[src/rtl/cc1200_reg_ctrl.sv]
// cc1200_reg_ctrl: turns one CC1200 register command into a full CS_n frame
// on the SPI byte engine (header, optional ext address, 0..63 data bytes).
module cc1200_reg_ctrl (
    input  logic       clk,
    input  logic       rstn,
    input  logic       cmd_valid,
    output logic       cmd_ready,
    input  logic       cmd_rnw,
    input  logic       cmd_ext,
    input  logic [7:0] cmd_addr,
    input  logic [5:0] cmd_len,
    output logic       wr_req,
    input  logic [7:0] wr_data,
    output logic [7:0] rd_data,
    output logic       rd_valid,
    output logic [7:0] status,
    output logic       status_valid,
    output logic       done,
    output logic       busy,
    output logic       spi_start,
    output logic       spi_stop,
    output logic [7:0] spi_dout,
    input  logic       spi_busy,
    input  logic       spi_load_next,
    input  logic [7:0] spi_din
);

    typedef enum logic [1:0] {
        S_IDLE,
        S_START,
        S_XFER,
        S_DRAIN
    } state_t;

    state_t     state_q;
    state_t     state_d;

    logic       rnw_q;
    logic       ext_q;
    logic [7:0] addr_q;
    logic [6:0] total_q;
    logic [6:0] sent_q;
    logic       upd_q;
    logic       rdy_q;
    logic [7:0] dout_q;
    logic [7:0] rd_data_q;
    logic       rd_valid_q;
    logic [7:0] status_q;
    logic       status_valid_q;
    logic       done_q;

    logic [5:0] len_eff;
    logic [7:0] hdr;
    logic       accept;
    logic       ln;
    logic       last;
    logic [6:0] data_lo;
    logic       nxt_in_list;
    logic       nxt_data;
    logic       nxt_ext;
    logic [6:0] cap_idx;
    logic       cap_data;
    logic [7:0] nxt_byte;

    always_comb begin
        len_eff     = (cmd_ext && cmd_len == 6'd0) ? 6'd1 : cmd_len;
        hdr         = {cmd_rnw, (len_eff > 6'd1),
                       (cmd_ext ? 6'h2F : cmd_addr[5:0])};
        accept      = cmd_valid & rdy_q;
        ln          = spi_load_next && (state_q == S_XFER);
        last        = (sent_q == total_q);
        data_lo     = 7'd1 + {6'd0, ext_q};
        // sent_q is also the index of the next byte to present
        nxt_in_list = (sent_q < total_q);
        nxt_data    = nxt_in_list && (sent_q >= data_lo);
        nxt_ext     = ext_q && (sent_q == 7'd1);
        cap_idx     = sent_q - 7'd1;
        cap_data    = (cap_idx >= data_lo);
        nxt_byte    = 8'h00;
        if (nxt_ext) begin
            nxt_byte = addr_q;
        end else if (nxt_data && !rnw_q) begin
            nxt_byte = wr_data;
        end
    end

    always_comb begin
        state_d = state_q;
        unique case (state_q)
            S_IDLE:  if (accept) state_d = S_START;
            S_START: state_d = S_XFER;
            S_XFER:  if (ln && last) state_d = S_DRAIN;
            S_DRAIN: if (!spi_busy) state_d = S_IDLE;
            default: state_d = S_IDLE;
        endcase
    end

    always_ff @(posedge clk or negedge rstn) begin
        if (!rstn) begin
            state_q <= S_IDLE;
            rdy_q   <= 1'b0;
        end else begin
            state_q <= state_d;
            rdy_q   <= (state_d == S_IDLE);
        end
    end

    always_ff @(posedge clk or negedge rstn) begin
        if (!rstn) begin
            rnw_q   <= 1'b0;
            ext_q   <= 1'b0;
            addr_q  <= 8'h00;
            total_q <= 7'd0;
            sent_q  <= 7'd0;
            upd_q   <= 1'b0;
            dout_q  <= 8'h00;
        end else begin
            upd_q <= (state_q == S_START) || ln;
            if (accept) begin
                rnw_q   <= cmd_rnw;
                ext_q   <= cmd_ext;
                addr_q  <= cmd_addr;
                total_q <= 7'd1 + {6'd0, cmd_ext} + {1'b0, len_eff};
                sent_q  <= 7'd1;
                dout_q  <= hdr;
            end else if (upd_q) begin
                dout_q <= nxt_byte;
            end
            if (ln) begin
                sent_q <= sent_q + 7'd1;
            end
        end
    end

    // spi_din is held by the engine until its next byte completes
    always_ff @(posedge clk or negedge rstn) begin
        if (!rstn) begin
            rd_data_q      <= 8'h00;
            rd_valid_q     <= 1'b0;
            status_q       <= 8'h00;
            status_valid_q <= 1'b0;
            done_q         <= 1'b0;
        end else begin
            status_valid_q <= ln && (cap_idx == 7'd0);
            rd_valid_q     <= ln && rnw_q && cap_data;
            done_q         <= ln && last;
            if (ln && cap_idx == 7'd0) begin
                status_q <= spi_din;
            end
            if (ln && rnw_q && cap_data) begin
                rd_data_q <= spi_din;
            end
        end
    end

    assign cmd_ready    = rdy_q;
    assign busy         = (state_q != S_IDLE);
    assign spi_start    = (state_q == S_START);
    assign spi_stop     = (state_q == S_XFER) && last;
    assign spi_dout     = dout_q;
    assign wr_req       = upd_q && !rnw_q && nxt_data;
    assign rd_data      = rd_data_q;
    assign rd_valid     = rd_valid_q;
    assign status       = status_q;
    assign status_valid = status_valid_q;
    assign done         = done_q;

endmodule

[config.mk]
export PLATFORM = ihp-sg13g2
export DESIGN_NAME = cc1200_reg_ctrl
export DESIGN_NICKNAME = d
export VERILOG_FILES = /design/src/rtl/cc1200_reg_ctrl.sv
export SDC_FILE = /design/constraint.sdc
export NUM_CORES = 1
export LEC_CHECK = 0
export BUFFER_PORTS_ARGS = -buffer_cell sg13g2_buf_2
export CAP_MARGIN = 0
export CORE_MARGIN = 22
export CORE_UTILIZATION = 51
export CTS_BUF_LIST = sg13g2_buf_4
export CTS_CLUSTER_SIZE = 5
export DETAILED_ROUTE_END_ITERATION = 12
export GPL_TIMING_DRIVEN = 0
export PLACE_DENSITY_LB_ADDON = 0.08
export SKIP_LAST_GASP = 1
export SYNTH_ARGS = -nofsm -noshare
export SYNTH_HDL_FRONTEND = slang
export SYNTH_SLANG_ARGS = --single-unit
[constraint.sdc]
create_clock -name clk -period 1.2 [get_ports clk]
set_input_delay 0.24 -clock clk [delete_from_list [all_inputs] [get_ports clk]]
set_output_delay 0.24 -clock clk [all_outputs]
set_load 0.03 [all_outputs]
==> flow_metrics.tcl <==
set metrics [dict create \
    cts.sinks 55 \
    drtPass1Iterations 4 \
    syn-num-nets 334 \
    critical_path.startpoint_type "register" \
    htreeDepth 3 \
    hold_ws_ps 173.1 \
    grt_overflow_total 0 \
    min_period_ps 1566 \
    irDropWorstVdd_v 0.01212 \
    critPathArrivalTime_ps 1330 \
    wl_metal4_um 292 \
    layout-drive-gt1-share_pct 30.94 \
    io_buffers 67 \
    dieArea_um2 21280 \
    power.total_uw 8397 \
    final_cell_area_um2 6715 \
    fin_ws_ps -366.1 \
    syn_avg_cell_area_um2 17.82 \
    rows 26 \
    gp_congestion 0.5461 \
    layout.area.seq_um2 2709 \
    crit_fanout 6 \
    n_tap_cell 0 \
    grt_pass1_wl_um 17280 \
    yosys-top-cells-area "dfrbpq_1 51%, mux2_1 10%, o21ai_1 6.9%" \
    post_dp_cell_area_um2 6102 \
    groute.usage.overall_pct 7.302 \
    metal3_length_um 5425 \
    coreArea_um2 10000 \
    timing.final.crit_share_pct 130.5 \
    synthMostInstantiatedCell "dfrbpq_1" \
    violations "negative setup slack" \
    via_count 2561 \
    rsz0062_at_grt "yes" \
    utilization_pct 67.14 \
    final-hold-violation-count 0 \
    cap_viol_max_count 0 \
    clock_path_buffers 2 \
    remaining_drc_errors 0 \
    netlist_instances 297 \
    ios 69 \
    fanout_violations 0 \
    maxSlewViolCount 0 \
    synth_flop_cell "dfrbpq_1" \
    synthTopCellsByCount "55 x dfrbpq_1, 40 x o21ai_1, 30 x mux2_1" \
    grt_max_degree 9 \
    vias_per_cell 6.141 \
    setup_viol 26 \
    synth_top_area_cell "dfrbpq_1" \
    clk_pin_slew_ps 50 \
    ys_seq_area_share_pct 50.91 \
    start_util_pct 52.92 \
    crit_type "register to output pin" \
    antenna_found_initial 0 \
    die_x_um 145.9 \
    clock_latency_ps 240 \
    wl_per_cell_um 27.81 \
    cts_made_buffers 9 \
    drtIter0Drc 154 \
    hold_path_class "input pin to register" \
    metal2_length_um 5881 \
    multi_input_area_um2 2410 \
    required_ps 960 \
    status "complete, but fails checks" \
    n_antenna_cell 0 \
    timing.fmax_mhz 638.5 \
    worst_pin_slew_ps 329.2 \
    cts_tree "built" \
    fill_cells 488 \
    slowest_stage "or4_2" \
    power.leakage_uw 0.2522 \
    dpl_worst_slack_ps -742.0 \
    synth_top_area_share_pct 50.91 \
    syn_to_final_growth_pct 26.88 \
    power_density_nw_per_um2 1250 \
    max_slew_margin_pct 86.87 \
    ys_seq_elements 55 \
    path_cells "or4_2, nor4_2, nor4_2, buf_8, buf_16, nand2_2, a21oi_2, buf_8" \
    path_buf_inv 3 \
    wirelength_um 11600 \
    place_hpwl_um 8658 \
    die_h_um 145.9 \
    nets 455 \
    crit_family "simple AND/OR/NAND/NOR gates" \
    yosysWarnings 1 \
    fin_skew_ps 8.788 \
    syn_area_um2 5293 \
    synth_cell_types 35 \
    end_kind "output pin" \
    cts-root-buf "buf_4" \
    max_stage_delay_ps 270 \
    first_global_vias 2633 \
    ant_nets 0 \
]
[worst paths after layout]
| check | start | endpoint | slack [ps] | cells after the start |
|---|---|---|---|---|
| setup / recovery | sent_q[5]$_DFFE_PN0P_ | wr_req | -370 | 8 |
| hold / removal | wr_data[5] | spi_dout[5]$_DFFE_PN0P_ | 170 | 3 |
| setup reg to reg | sent_q[5]$_DFFE_PN0P_ | spi_dout[1]$_DFFE_PN0P_ | -170 | 9 |
| hold reg to reg | total_q[6]$_DFFE_PN0P_ | total_q[6]$_DFFE_PN0P_ | 310 | 2 |
| max in group asynchronous | rstn | rd_data[4]$_DFFE_PN0P_ | 420 | 4 |
| min in group asynchronous | rstn | spi_dout[1]$_DFFE_PN0P_ | 310 | 2 |
[state kept, by name, indices dropped and copies added (netlist names)]
register      flops
status_valid      1
status            8
sent_q            7
state_q           2
done              1
rd_valid          1
rnw_q             1
total_q           7
cmd_ready         1
addr_q            8
upd_q             1
rd_data           8
spi_dout          8
ext_q             1
[cell families (layout without fill, tap and decap cells)]
family                 Yosys count  in the layout  synth area share, %
AND/OR/NAND/NOR                111            111                19.44
buffers and inverters           26            146                4.765
AO/OA/AOI/OAI                   67             67                12.40
XOR/XNOR                         8              8                2.194
multiplexers                    30             30                10.29
flip-flops                      55             55                50.91
[per-stage QoR]
step	TNS [ps]	instances
final	-2421	417
after CTS	-4441	405
after global placement	-1692	364
after detailed placement	-11730	388
after floorplan	-39.26	297
after global routing	-3799	417
[routing by layer]
| layer | share of wire (%) | track usage (%) | up-vias |
|---|---|---|---|
| Metal1 | - | - | 1326 |
| Metal2 | 51 | 17.98 | 1164 |
| Metal5 | 0 | 0 | - |
| Metal4 | 2.5 | 0 | 0 |
| Metal3 | 47 | 11.94 | 71 |
[worst min-delay path, delay by kind of cell]
kind,cells,cell delay [ps]
buf+inv,1,60
compound gates,1,50
simple gates,1,40
[area by class of cell]
cell class	count	area share, %
sequential	55	40.34
multi-input combinational	216	35.88
timing repair buffer	113	18.51
buffer	12	2.324
clock buffer	9	1.945
inverter	11	0.9187
clock inverter	1	0.08106
[cell usage in the layout, fill, tap and decap left out, types with 3 or more instances in the layout]
cell	Yosys	routed
a21o_1	6	6
a21oi_1	10	8
a22oi_1	9	9
and2_1	6	5
and3_1	5	5
buf_1	5	35
buf_16	0	5
buf_2	3	73
buf_4	4	12
buf_8	3	9
dfrbpq_1	55	47
dfrbpq_2	0	8
inv_1	11	11
mux2_1	30	30
nand2_1	28	27
nand2_2	2	3
nand2b_1	6	5
nand3_1	11	11
nor2_1	14	13
nor2b_1	6	5
nor3_1	7	4
nor3_2	1	4
nor4_2	2	3
o21ai_1	40	40
or2_1	11	11
xnor2_1	6	6
[power by group]
group / switching, uW / total (uW) / internal [uW]
Sequential: 337 / 3930 / 3590
Clock: 388 / 668 / 279
Combinational: 1890 / 3800 / 1910
[repair_timing]
action | in CTS | in global routing
setup buffers | 8 | 19
setup endpoints to repair | 39 | 45
gates resized for setup | 31 | 31
hold buffers | 0 | 0
pin swaps | 10 | 19
(Power assumes the default switching activity.)
